===== config.mk =====
export PLATFORM = ihp-sg13g2
export DESIGN_NAME = current_monitor_flat
export DESIGN_NICKNAME = d
export VERILOG_FILES = /design/src/rtl/current_monitor_if.sv /design/src/rtl/current_monitor.sv /design/src/flat_wrapper.sv
export SDC_FILE = /design/constraint.sdc
export NUM_CORES = 1
export LEC_CHECK = 0
export BUFFER_PORTS_ARGS = -buffer_cell sg13g2_buf_2
export CAP_MARGIN = 20
export CELL_PAD_IN_SITES_DETAIL_PLACEMENT = 1
export CELL_PAD_IN_SITES_GLOBAL_PLACEMENT = 2
export CORE_MARGIN = 20
export CORE_UTILIZATION = 44
export CTS_CLUSTER_DIAMETER = 150
export CTS_CLUSTER_SIZE = 5
export DETAILED_ROUTE_END_ITERATION = 8
export GPL_TIMING_DRIVEN = 0
export PLACE_DENSITY_LB_ADDON = 0.2
export SYNTH_ARGS = -nofsm -noshare
export SYNTH_HDL_FRONTEND = slang
export SYNTH_SLANG_ARGS = --single-unit

===== constraint.sdc =====
create_clock -name clk -period 4.61 [get_ports clk]
set_input_delay 0.6915 -clock clk [delete_from_list [all_inputs] [get_ports clk]]
set_output_delay 0.6915 -clock clk [all_outputs]
set_load 0.01 [all_outputs]

===== src/rtl/current_monitor_if.sv =====
// Sample/display bus of current_monitor: ADC sample strobe and data in,
// scaled current, display value and status flags out.
interface current_monitor_if;
  logic        adc_valid;
  logic [11:0] adc_data;
  logic        oc_clear;
  logic [15:0] current_live;
  logic [15:0] current_num;
  logic        sample_done;
  logic        overcurrent;

  modport master (
    output adc_valid, adc_data, oc_clear,
    input  current_live, current_num, sample_done, overcurrent
  );

  modport slave (
    input  adc_valid, adc_data, oc_clear,
    output current_live, current_num, sample_done, overcurrent
  );
endinterface


===== src/rtl/current_monitor.sv =====
// Block-averages 12-bit current-sense samples, scales to mA with saturation,
// refreshes a slow display value and flags overcurrent with hysteresis.
// Optional feature macro: CURRENT_MON_OC_LATCH_EN (latching overcurrent, cleared by oc_clear).
module current_monitor #(
  parameter int AVG_LOG2    = 4,
  parameter int SCALE_MUL   = 1000,
  parameter int MAX_MA      = 999,
  parameter int OC_LIMIT_MA = 800,
  parameter int OC_HYST_MA  = 50,
  parameter int UPDATE_DIV  = 25_000_000
) (
  input  logic              clk,
  input  logic              rst_n,
  current_monitor_if.slave  bus
);

  localparam int ACC_W  = 12 + AVG_LOG2;
  localparam int PROD_W = 28;
  localparam int MA_W   = 16;
  localparam int DIV_W  = (UPDATE_DIV > 1) ? $clog2(UPDATE_DIV) : 1;

  localparam logic [MA_W-1:0]  MAX_MA_C  = MA_W'(MAX_MA);
  localparam logic [MA_W-1:0]  LIMIT_C   = MA_W'(OC_LIMIT_MA);
  localparam logic [MA_W-1:0]  RELEASE_C = MA_W'(OC_LIMIT_MA - OC_HYST_MA);
  localparam logic [DIV_W-1:0] DIV_TOP_C = DIV_W'(UPDATE_DIV - 1);

  function automatic logic [MA_W-1:0] sat_ma(input logic [PROD_W-1:0] prod);
    logic [MA_W-1:0] ma;
    ma = prod[PROD_W-1:12];
    return (ma > MAX_MA_C) ? MAX_MA_C : ma;
  endfunction

  logic [ACC_W-1:0]    acc_q;
  logic [AVG_LOG2-1:0] cnt_q;
  logic [ACC_W-1:0]    hold_p0_q;
  logic                vld_p0_q;
  logic [PROD_W-1:0]   prod_p1_q;
  logic                vld_p1_q;
  logic [MA_W-1:0]     live_q;
  logic                done_q;
  logic [MA_W-1:0]     num_q;
  logic [DIV_W-1:0]    div_q;
  logic                oc_q;

  logic [ACC_W-1:0]    sum_d;
  logic                blk_end_d;
  logic [11:0]         avg_d;
  logic [PROD_W-1:0]   prod_d;
  logic [MA_W-1:0]     live_d;
  logic                wrap_d;

  assign sum_d     = acc_q + ACC_W'(bus.adc_data);
  assign blk_end_d = bus.adc_valid && (cnt_q == '1);
  assign avg_d     = hold_p0_q[ACC_W-1:AVG_LOG2];
  assign prod_d    = PROD_W'(avg_d) * PROD_W'(SCALE_MUL);
  assign live_d    = sat_ma(prod_p1_q);
  assign wrap_d    = (div_q == DIV_TOP_C);

  // Stage p0: accumulate; the last sample of a block goes straight into the hold register
  always_ff @(posedge clk or negedge rst_n) begin
    if (!rst_n) begin
      acc_q     <= '0;
      cnt_q     <= '0;
      hold_p0_q <= '0;
      vld_p0_q  <= 1'b0;
    end else begin
      vld_p0_q <= blk_end_d;
      if (bus.adc_valid) begin
        cnt_q <= cnt_q + 1'b1;
        if (blk_end_d) begin
          acc_q     <= '0;
          hold_p0_q <= sum_d;
        end else begin
          acc_q <= sum_d;
        end
      end
    end
  end

  // Stage p1: average and multiply
  always_ff @(posedge clk or negedge rst_n) begin
    if (!rst_n) begin
      prod_p1_q <= '0;
      vld_p1_q  <= 1'b0;
    end else begin
      vld_p1_q <= vld_p0_q;
      if (vld_p0_q) prod_p1_q <= prod_d;
    end
  end

  // Stage p2: scale down, saturate, publish; display refresh prefers a same-cycle result
  always_ff @(posedge clk or negedge rst_n) begin
    if (!rst_n) begin
      live_q <= '0;
      done_q <= 1'b0;
      num_q  <= '0;
      div_q  <= '0;
    end else begin
      done_q <= vld_p1_q;
      if (vld_p1_q) live_q <= live_d;
      div_q <= wrap_d ? '0 : div_q + 1'b1;
      if (wrap_d) num_q <= vld_p1_q ? live_d : live_q;
    end
  end

`ifdef CURRENT_MON_OC_LATCH_EN
  typedef enum logic [1:0] {ST_NORMAL = 2'd0, ST_OVER = 2'd1, ST_LATCHED = 2'd2} oc_state_e;
`else
  typedef enum logic [1:0] {ST_NORMAL = 2'd0, ST_OVER = 2'd1} oc_state_e;
  logic unused_oc_clear;
  assign unused_oc_clear = bus.oc_clear;
`endif

  oc_state_e state_q;

  // Overcurrent FSM, evaluated on each fresh live value
  always_ff @(posedge clk or negedge rst_n) begin
    if (!rst_n) begin
      state_q <= ST_NORMAL;
      oc_q    <= 1'b0;
    end else begin
      case (state_q)
        ST_NORMAL: begin
          if (done_q && (live_q >= LIMIT_C)) begin
            state_q <= ST_OVER;
            oc_q    <= 1'b1;
          end
        end
        ST_OVER: begin
`ifdef CURRENT_MON_OC_LATCH_EN
          if (done_q) state_q <= ST_LATCHED;
`else
          if (done_q && (live_q < RELEASE_C)) begin
            state_q <= ST_NORMAL;
            oc_q    <= 1'b0;
          end
`endif
        end
`ifdef CURRENT_MON_OC_LATCH_EN
        ST_LATCHED: begin
          if (bus.oc_clear && (live_q < RELEASE_C)) begin
            state_q <= ST_NORMAL;
            oc_q    <= 1'b0;
          end
        end
`endif
        default: begin
          state_q <= ST_NORMAL;
          oc_q    <= 1'b0;
        end
      endcase
    end
  end

  assign bus.current_live = live_q;
  assign bus.current_num  = num_q;
  assign bus.sample_done  = done_q;
  assign bus.overcurrent  = oc_q;

endmodule


===== src/flat_wrapper.sv =====
// flat-port wrapper written by rule: the top's interface ports become plain ports
module current_monitor_flat 
#(
  parameter int AVG_LOG2    = 4,
  parameter int SCALE_MUL   = 1000,
  parameter int MAX_MA      = 999,
  parameter int OC_LIMIT_MA = 800,
  parameter int OC_HYST_MA  = 50,
  parameter int UPDATE_DIV  = 25_000_000
)
  (clk, rst_n, bus_adc_valid, bus_adc_data, bus_oc_clear, bus_current_live, bus_current_num, bus_sample_done, bus_overcurrent);
  current_monitor_if bus_i ();
  input  logic clk;
  input  logic rst_n;
  input wire logic [$bits(bus_i.adc_valid)-1:0] bus_adc_valid;
  input wire logic [$bits(bus_i.adc_data)-1:0] bus_adc_data;
  input wire logic [$bits(bus_i.oc_clear)-1:0] bus_oc_clear;
  output wire logic [$bits(bus_i.current_live)-1:0] bus_current_live;
  output wire logic [$bits(bus_i.current_num)-1:0] bus_current_num;
  output wire logic [$bits(bus_i.sample_done)-1:0] bus_sample_done;
  output wire logic [$bits(bus_i.overcurrent)-1:0] bus_overcurrent;
  assign bus_i.adc_valid = bus_adc_valid;
  assign bus_i.adc_data = bus_adc_data;
  assign bus_i.oc_clear = bus_oc_clear;
  assign bus_current_live = bus_i.current_live;
  assign bus_current_num = bus_i.current_num;
  assign bus_sample_done = bus_i.sample_done;
  assign bus_overcurrent = bus_i.overcurrent;
  current_monitor #(.AVG_LOG2(AVG_LOG2), .SCALE_MUL(SCALE_MUL), .MAX_MA(MAX_MA), .OC_LIMIT_MA(OC_LIMIT_MA), .OC_HYST_MA(OC_HYST_MA), .UPDATE_DIV(UPDATE_DIV)) u_core (.clk(clk), .rst_n(rst_n), .bus(bus_i));
endmodule

# Word level (Yosys, flattened, before mapping)
# Cells that the tools add are included.
# Widths: inputs -> output; s select.
[totals]
inputBits = 16
elab_cells = 40
ff_bits = 118
out_inout_bits = 34
[op_classes]
n_mux = 10
n_reduce_logical = 6
addsub = 3
mul = 1
eq_ne = 5
magnitude_cmp = 3
[op_table]
columns = ["cell", "n"]
rows = [
  ["$mux 16", 2],
  ["$add 25x1->25 const B", 1],
  ["$eq 25x25->1 const B", 1],
  ["$mux 25", 1],
  ["$mul 12x7->19 const B", 1],
  ["$add 16x12->16", 1],
  ["$ge 16x10->1 const B", 1],
  ["$lt 16x10->1 const B", 1],
  ["$gt 10x10->1 const B", 1],
  ["$mux 10", 1],
  ["$add 4x1->4 const B", 1],
  ["$eq 4x4->1 const B", 1],
  ["$mux 2", 2],
  ["$ne 2x1->1 const B", 2],
  ["$pmux 2 s2", 1],
  ["$reduce_and 2->1", 2],
  ["$logic_and 1x1->1", 3],
  ["$eq 2x1->1 const B", 1],
  ["$logic_not 2->1", 1],
  ["$mux 1", 2],
  ["$pmux 1 s2", 1],
]

# Longest topological paths before layout
# Gate-level depths: netlist of run 1.
[depth]
depth_word = 4
mapped_depth = 18
depth_no_buf = 14

# Worst setup path after synthesis of run 1
# OpenSTA, ideal clock, no wires.
[synth_path]
kind = "input to register"
from = "input port bus_adc_data[1]"
to = "register u_core.acc_q[15]"
path_slack_ns = 2.182
cell_stages = 16
arrival_ns = 2.309
n_path_buf = 2
setup_ns = 0.119
required_ns = 4.491
path_cell_list = "a22oi_1 > or3_1 > nand3_1 > a221oi_1 > o21ai_1 > nand3_1 > a21oi_1 > nand3_1 > o21ai_1 > and2_1 > buf_2 > and2_1 > buf_2 > and2_1 > o21ai_1 > a21o_1"
[synth_via]
elab_chain_cells = 2
[synth_rtl]
columns = ["item", "line_no", "source"]
rows = [
  ["from (decl)", "flat_wrapper.sv:16", "input wire logic [$bits(bus_i.adc_data)-1:0] bus_adc_data;"],
  ["$add 16x12->16", "current_monitor.sv:52", "assign sum_d = acc_q + ACC_W'(bus.adc_data);"],
  ["$mux 16", "current_monitor.sv:70", "if (blk_end_d) begin"],
  ["to (signal assigned)", "current_monitor.sv:74", "acc_q <= sum_d;"],
  ["to (decl)", "current_monitor.sv:33", "logic [ACC_W-1:0] acc_q;"],
]
# Every way passes these cells.
# A chain may end at the register's enable or synchronous reset.

# Final worst setup path of run 1
[layout_path]
from = "register u_core.hold_p0_q[8]"
to = "register u_core.prod_p1_q[18]"
[layout_via]
elab_chain_cells = 1
[layout_rtl]
columns = ["item", "line_no", "source"]
rows = [
  ["from (decl)", "current_monitor.sv:35", "logic [ACC_W-1:0] hold_p0_q;"],
  ["from (signal assigned)", "current_monitor.sv:72", "hold_p0_q <= sum_d;"],
  ["$mul 12x7->19", "current_monitor.sv:55", "assign prod_d = PROD_W'(avg_d) * PROD_W'(SCALE_MUL);"],
  ["to (signal assigned)", "current_monitor.sv:87", "if (vld_p0_q) prod_p1_q <= prod_d;"],
  ["to (decl)", "current_monitor.sv:37", "logic [PROD_W-1:0] prod_p1_q;"],
]
# Every way passes these cells.

==> flow_summary.json, run 1 <==
{
  "outcome": "finished, violations left",
  "failed_checks": "fanout limit",
  "ir_drop_v": 0.0161,
  "gp_congestion": 0.525,
  "setup_tns_ns": 0,
  "hp-class": "flip-flop to flip-flop",
  "fin_util": 0.514,
  "postCtsSetupBuffers": 0,
  "min_to": "u_core.vld_p1_q",
  "fin_crit_sh": 0.707,
  "drive_gt1_frac": 0.113,
  "setup_violations": 0,
  "grt.busiest_layer": "Metal2",
  "p_per_area_nw_per_um2": 368,
  "cts_root_buf": "buf_8",
  "ys.flop_type": "dfrbpq_1",
  "dieHeight_um": 211,
  "vias": 6344,
  "ios": 50,
  "crit_arrival_ns": 3.44,
  "first_pass_iters": 5,
  "fin_nets": 1005,
  "cts_resized": 0,
  "yosys_register_bits": 103,
  "std_cell_rows": 44,
  "finalInstanceArea_um2": 14600,
  "p_leak_nw": 855,
  "whs_ns": 0.206,
  "drc": 0,
  "avgSynthCellArea_um2": 15.0,
  "max_stage_delay_ns": 0.31,
  "fin_skew_ns": 0.00694,
  "use_metal3": 0.127,
  "hpwl_mm": 22.0,
  "antenna_found_initial": 0,
  "drv_fanout": 1,
  "antenna_left": 0,
  "cts_buffer_depth": 2,
  "rsz0062_at_grt": "no",
  "finalMaxSlewViolations": 0,
  "syn-instance-count": 860,
  "reg2reg_to": "u_core.prod_p1_q[18]",
  "n_tap_cell": 0,
  "ys_types": 39,
  "finalHoldViolations": 0,
  "grt_max_degree": 17,
  "slew_headroom": 0.865,
  "seq_area_frac_synth": 0.391,
  "grt_pass1_vias": 6571,
  "syn-num-nets": 876,
  "worstHoldPathCells": 0,
  "clkTransAtPathRegs_ns": 0.03,
  "htree_levels": 4,
  "reg2reg_depth": 19,
  "port-buffer-count": 48,
  "placed_area_um2": 13800,
  "crit_path_top_delay_cell": "a221oi_1",
  "clock_latency_ns": 0.30,
  "cp_max_fo": 8,
  "yosysWarningCount": 1,
  "syn_to_final_growth_pct": 13.0,
  "fmax_mhz": 307,
  "grt_use_total": 0.0831,
  "dieWidth_um": 211,
  "start_kind": "flip-flop",
  "cts_num_sinks": 103,
  "cp-end-kind": "flip-flop",
  "worst_slew_pin_slew_ns": 0.337,
  "hold_start": "u_core.vld_p0_q",
  "die_area_um2": 44600,
  "core_um2": 28400,
  "worst-setup-path-type": "flip-flop to flip-flop",
  "crit_chain": "buf_8 -> buf_1 -> buf_16 -> buf_1 -> buf_16 -> buf_1 -> buf_2 -> buf_1 -> a21oi_1 -> a221oi_1 -> a22oi_1 -> or2_1 -> nor2_1 -> inv_1 -> a22oi_1 -> nand2_2 -> o21ai_1 -> xor2_1 -> mux2_1",
  "cts_hold_buf": 0,
  "cts_inserted_buffers": 17,
  "dr.first_iter.drc_count": 250,
  "grt_pass1_wl_mm": 43.7,
  "cp_common_cell": "buf_1",
  "avgViaCountPerCell": 6.37,
  "r2r_slack_ns": 1.35,
  "finalCriticalPeriod_ns": 3.26,
  "cp.required_ns": 4.79,
  "synth_area_um2": 12900,
  "cts_tree": "built",
  "regToRegStartpoint": "u_core.hold_p0_q[8]",
  "routed_wl_mm": 27.6,
  "grt.metal4_usage": 0.00139,
  "maxCapViolations": 0,
  "grt_util_metal2": 0.214,
  "initial_utilization": 0.454,
  "grt_overflow": 0,
  "post_drt_wl_per_cell_um": 27.7,
  "antennaDiodeCount": 0
}
critical path: cells and delay by family, from the launching register on:
family | cells | cell delay (ns)
buffers and inverters | 9 | 1.41
flip-flops | 1 | 0.23
multiplexers | 1 | 0.11
XOR/XNOR | 1 | 0.15
AO/OA/AOI/OAI | 5 | 0.82
AND/OR/NAND/NOR | 3 | 0.41
placed cells by master, fill, tap and decap left out, drive strengths merged, types with 36 or more instances in the layout:
cell	count
nor2	103
inv	50
a21oi	49
buf	183
nand3	39
nand2	89
mux2	36
dfrbpq	103
o21ai	74
xnor2	69
report_power, final:
group          switching, W  internal (W)
combinational       0.00169       0.00129
clock              0.000275      0.000526
sequential         0.000100       0.00149
cell families after synthesis:
| logic type | count (synthesis) | synth area share |
|---|---|---|
| and+or+nand+nor | 352 | 0.234 |
| xor gates and xnor gates | 96 | 0.108 |
| muxes | 36 | 0.0506 |
| AOI/OAI and AO/OA | 176 | 0.139 |
| DFF | 103 | 0.391 |
| buffers and inverters | 97 | 0.0777 |
layer usage:
metal	share of wire	routed length [um]
Metal4	0.033	904
Metal5	0	0
Metal3	0.43	11900
Metal2	0.54	14800
layout make-up:
class | count | area, um^2
Inverter | 41 | 232
Clock buffer | 17 | 749
Multi-Input combinational cell | 660 | 6860
Clock inverter | 9 | 49.0
Timing Repair Buffer | 110 | 885
Buffer | 56 | 771
Fill cell | 1965 | 13800
Sequential cell | 103 | 5050
synthesized netlist by cell type, drive strengths merged, types with 23 or more instances:
| master | count | area [um^2] |
|---|---|---|
| a22oi | 27 | 293 |
| xor2 | 27 | 392 |
| nand2 | 89 | 653 |
| nor2b | 23 | 209 |
| dfrbpq | 103 | 5050 |
| xnor2 | 69 | 1000 |
| inv | 41 | 232 |
| mux2 | 36 | 653 |
| a21oi | 49 | 472 |
| nor2 | 103 | 766 |
| buf | 56 | 771 |
| nand3 | 39 | 354 |
| o21ai | 74 | 671 |
metrics by stage:
step	worst slack, ns	power [W]	std cells
4_1_cts	1.39	0.00538	996
3_3_place_gp	1.88	0.00437	908
3_5_place_dp	1.40	0.00456	970
5_1_grt	1.15	0.00575	996
2_1_floorplan	2.18	0.00390	860
6_report	1.35	0.00537	996
how the worst max path moves through the flow:
stage / startpoint / to / depth (start not counted)
after floorplan: bus_adc_data[1] / u_core.acc_q[15] / 16
final: u_core.hold_p0_q[8] / u_core.prod_p1_q[18] / 19
after global routing: u_core.hold_p0_q[8] / u_core.prod_p1_q[18] / 19
after CTS: u_core.hold_p0_q[8] / u_core.prod_p1_q[18] / 19
after global placement: bus_adc_data[1] / u_core.acc_q[15] / 17
after detailed placement: u_core.hold_p0_q[8] / u_core.prod_p1_q[18] / 19
state kept, by name, indices dropped and copies added (netlist names):
signal,flops
u_core.vld_p0_q,1
u_core.vld_p1_q,1
u_core.bus.current_num,16
u_core.bus.current_live,16
u_core.div_q,25
u_core.bus.overcurrent,1
u_core.bus.sample_done,1
u_core.cnt_q,4
u_core.acc_q,16
u_core.hold_p0_q,12
u_core.prod_p1_q,10
(Power assumes the default switching activity.)
==> run 2, diff against run 1 <==
--- a/config.mk
+++ b/config.mk
@@ -10,7 +10,7 @@
 export CELL_PAD_IN_SITES_DETAIL_PLACEMENT = 1
 export CELL_PAD_IN_SITES_GLOBAL_PLACEMENT = 2
 export CORE_MARGIN = 20
-export CORE_UTILIZATION = 44
+export CORE_UTILIZATION = 41
 export CTS_CLUSTER_DIAMETER = 150
 export CTS_CLUSTER_SIZE = 5
 export DETAILED_ROUTE_END_ITERATION = 8
==> constraint.sdc (replaced) <==
create_clock -name clk -period 3.3 [get_ports clk]
set_input_delay 0.495 -clock clk [delete_from_list [all_inputs] [get_ports clk]]
set_output_delay 0.495 -clock clk [all_outputs]
set_load 0.01 [all_outputs]
==> run 2 against run 1 <==
The flow still finishes with violations (fanout limit). Clock skew increased by 0.027 ns. Design area barely moved. Total power increased by 40%. Largest cell class unchanged. Highest routed layer unchanged.
==> flow_summary.json, run 2 (synthesis results as in run 1) <==
{
  "dr_wl_metal4_um": 976,
  "core_um2": 30800,
  "cp_common_cell": "buf_1",
  "setup_violations": 0,
  "hp-class": "flip-flop to flip-flop",
  "worst_slew_pin_slew_ns": 0.332,
  "grt_max_degree": 17,
  "dp.cells": 969,
  "cts_resized": 0,
  "p_leak_nw": 999,
  "finalMaxSlewViolations": 0,
  "fin_nets": 1006,
  "finalInstanceArea_um2": 14600,
  "htree_levels": 4,
  "grt_pass1_vias": 6849,
  "hpwl_mm": 22.0,
  "grt_pass1_wl_mm": 45.0,
  "drc": 0,
  "grt_overflow": 0,
  "cp_max_fo": 8,
  "dieWidth_um": 217,
  "regMostFlops": "u_core.div_q",
  "syn_to_final_growth_pct": 13.1,
  "clock_latency_ns": 0.32,
  "outcome": "finished, violations left",
  "cp-end-kind": "flip-flop",
  "p_per_area_nw_per_um2": 514,
  "wl_metal3_mm": 12.0,
  "placed_area_um2": 13800,
  "crit_chain": "buf_8 -> buf_1 -> buf_16 -> buf_1 -> buf_16 -> buf_1 -> buf_2 -> buf_1 -> a21oi_1 -> a221oi_1 -> buf_2 -> buf_1 -> xnor2_1 -> nand2_1 -> o21ai_1 -> a22oi_1 -> nand2_2 -> o21ai_1 -> xor2_1 -> mux2_1",
  "drv_fanout": 1,
  "avgViaCountPerCell": 6.43,
  "start_kind": "flip-flop",
  "fin_skew_ns": 0.0335,
  "n_tap_cell": 0,
  "cts_buffer_depth": 2,
  "min_to": "u_core.vld_p1_q",
  "initial_utilization": 0.419,
  "vias": 6410,
  "post_drt_wl_per_cell_um": 27.8,
  "ios": 50,
  "maxCapViolations": 0,
  "largest_reg_flops": 25,
  "failed_checks": "fanout limit",
  "die_area_um2": 47300,
  "total_power_w": 0.00751,
  "finalCriticalPeriod_ns": 3.09,
  "wirelength_metal2_mm": 14.8,
  "worst-setup-path-type": "flip-flop to flip-flop",
  "drive_gt1_frac": 0.114,
  "grt_use_total": 0.0797,
  "cts_tree": "built",
  "ff_latch_area_um2": 5050,
  "antennaDiodeCount": 0,
  "ir_drop_v": 0.0137,
  "first_pass_iters": 4,
  "hold_start": "u_core.vld_p0_q",
  "fillers": 2169,
  "fin_crit_sh": 0.937,
  "reg2reg_depth": 20,
  "multi_input_area_um2": 6860,
  "crit_arrival_ns": 3.28,
  "fin_cells": 997,
  "std_cell_rows": 46,
  "port-buffer-count": 48,
  "reg2reg_to": "u_core.prod_p1_q[18]",
  "mostFrequentLayoutCells": "103 x dfrbpq_1, 98 x nor2_1, 90 x buf_1",
  "regToRegStartpoint": "u_core.hold_p0_q[8]",
  "max_stage_delay_ns": 0.22,
  "cts_root_buf": "buf_8",
  "worstHoldPathCells": 0,
  "antenna_found_initial": 0,
  "cts_inserted_buffers": 17,
  "highest_layer": "Metal4",
  "dr.first_iter.drc_count": 291,
  "cts_hold_buf": 0,
  "routed_wl_mm": 27.8,
  "final_common_cell": "dfrbpq_1",
  "fmax_mhz": 323,
  "slew_headroom": 0.867,
  "r2r_slack_ns": 0.21,
  "clkTransAtPathRegs_ns": 0.03,
  "postCtsSetupBuffers": 0,
  "cp.required_ns": 3.49,
  "antenna_left": 0,
  "cts_num_sinks": 103,
  "dieHeight_um": 217,
  "gp_congestion": 0.523,
  "finalHoldViolations": 0,
  "crit_path_top_delay_cell": "dfrbpq_1"
}
-- run 2: cell types whose count changed in the layout (fill, tap and decap cells not counted) --
cell / delta
buf_2: +1
-- run 2: final cells by class --
type | count | area share
buffer | 56 | 0.0528
clock buffer | 17 | 0.0513
clock inverter | 9 | 0.00335
inverter | 41 | 0.0159
multi-input combinational | 660 | 0.470
sequential | 103 | 0.346
timing repair buffer | 111 | 0.0612
-- run 2: power by group --
part	internal, W	switching, W
sequential	0.00208	0.000140
clock	0.000736	0.000386
combinational	0.00182	0.00236
total	0.00463	0.00288
-- run 2: layer usage --
metal | global-route usage | vias up
Metal1 | - | 3268
Metal2 | 0.206 | 3038
Metal3 | 0.122 | 104
Metal4 | 0.000742 | 0
Metal5 | 0 | -
-- run 2: per-stage QoR --
stage / TNS, ns / hold WS (ns) / util / worst slack [ns]
floorplan: 0 / 0.191 / - / 1.07
global placement: 0 / 0.198 / 0.433 / 0.761
detailed placement: 0 / 0.200 / 0.448 / 0.113
CTS: 0 / 0.198 / 0.474 / 0.119
global route: -0.00952 / 0.188 / 0.474 / -0.00952
finish: 0 / 0.201 / 0.474 / 0.208
-- run 2: critical path: cells and delay by family (launching register included) --
kind                   cells  cell delay [ns]
XOR/XNOR                   2             0.29
multiplexers               1             0.13
buffers and inverters     10             1.49
flip-flops                 1             0.22
AO/OA/AOI/OAI              5             0.63
AND/OR/NAND/NOR            2             0.25
-- run 2: worst max-delay path by stage --
| stage | slack [ns] | depth (start not counted) | end | start |
|---|---|---|---|---|
| 6_report | 0.21 | 20 | u_core.prod_p1_q[18] | u_core.hold_p0_q[8] |
| 5_1_grt | -0.01 | 20 | u_core.prod_p1_q[21] | u_core.hold_p0_q[8] |
| 4_1_cts | 0.12 | 19 | u_core.prod_p1_q[18] | u_core.hold_p0_q[8] |
| 3_5_place_dp | 0.11 | 19 | u_core.prod_p1_q[18] | u_core.hold_p0_q[8] |
| 3_3_place_gp | 0.76 | 17 | u_core.acc_q[15] | bus_adc_data[1] |
| 2_1_floorplan | 1.07 | 16 | u_core.acc_q[15] | bus_adc_data[1] |
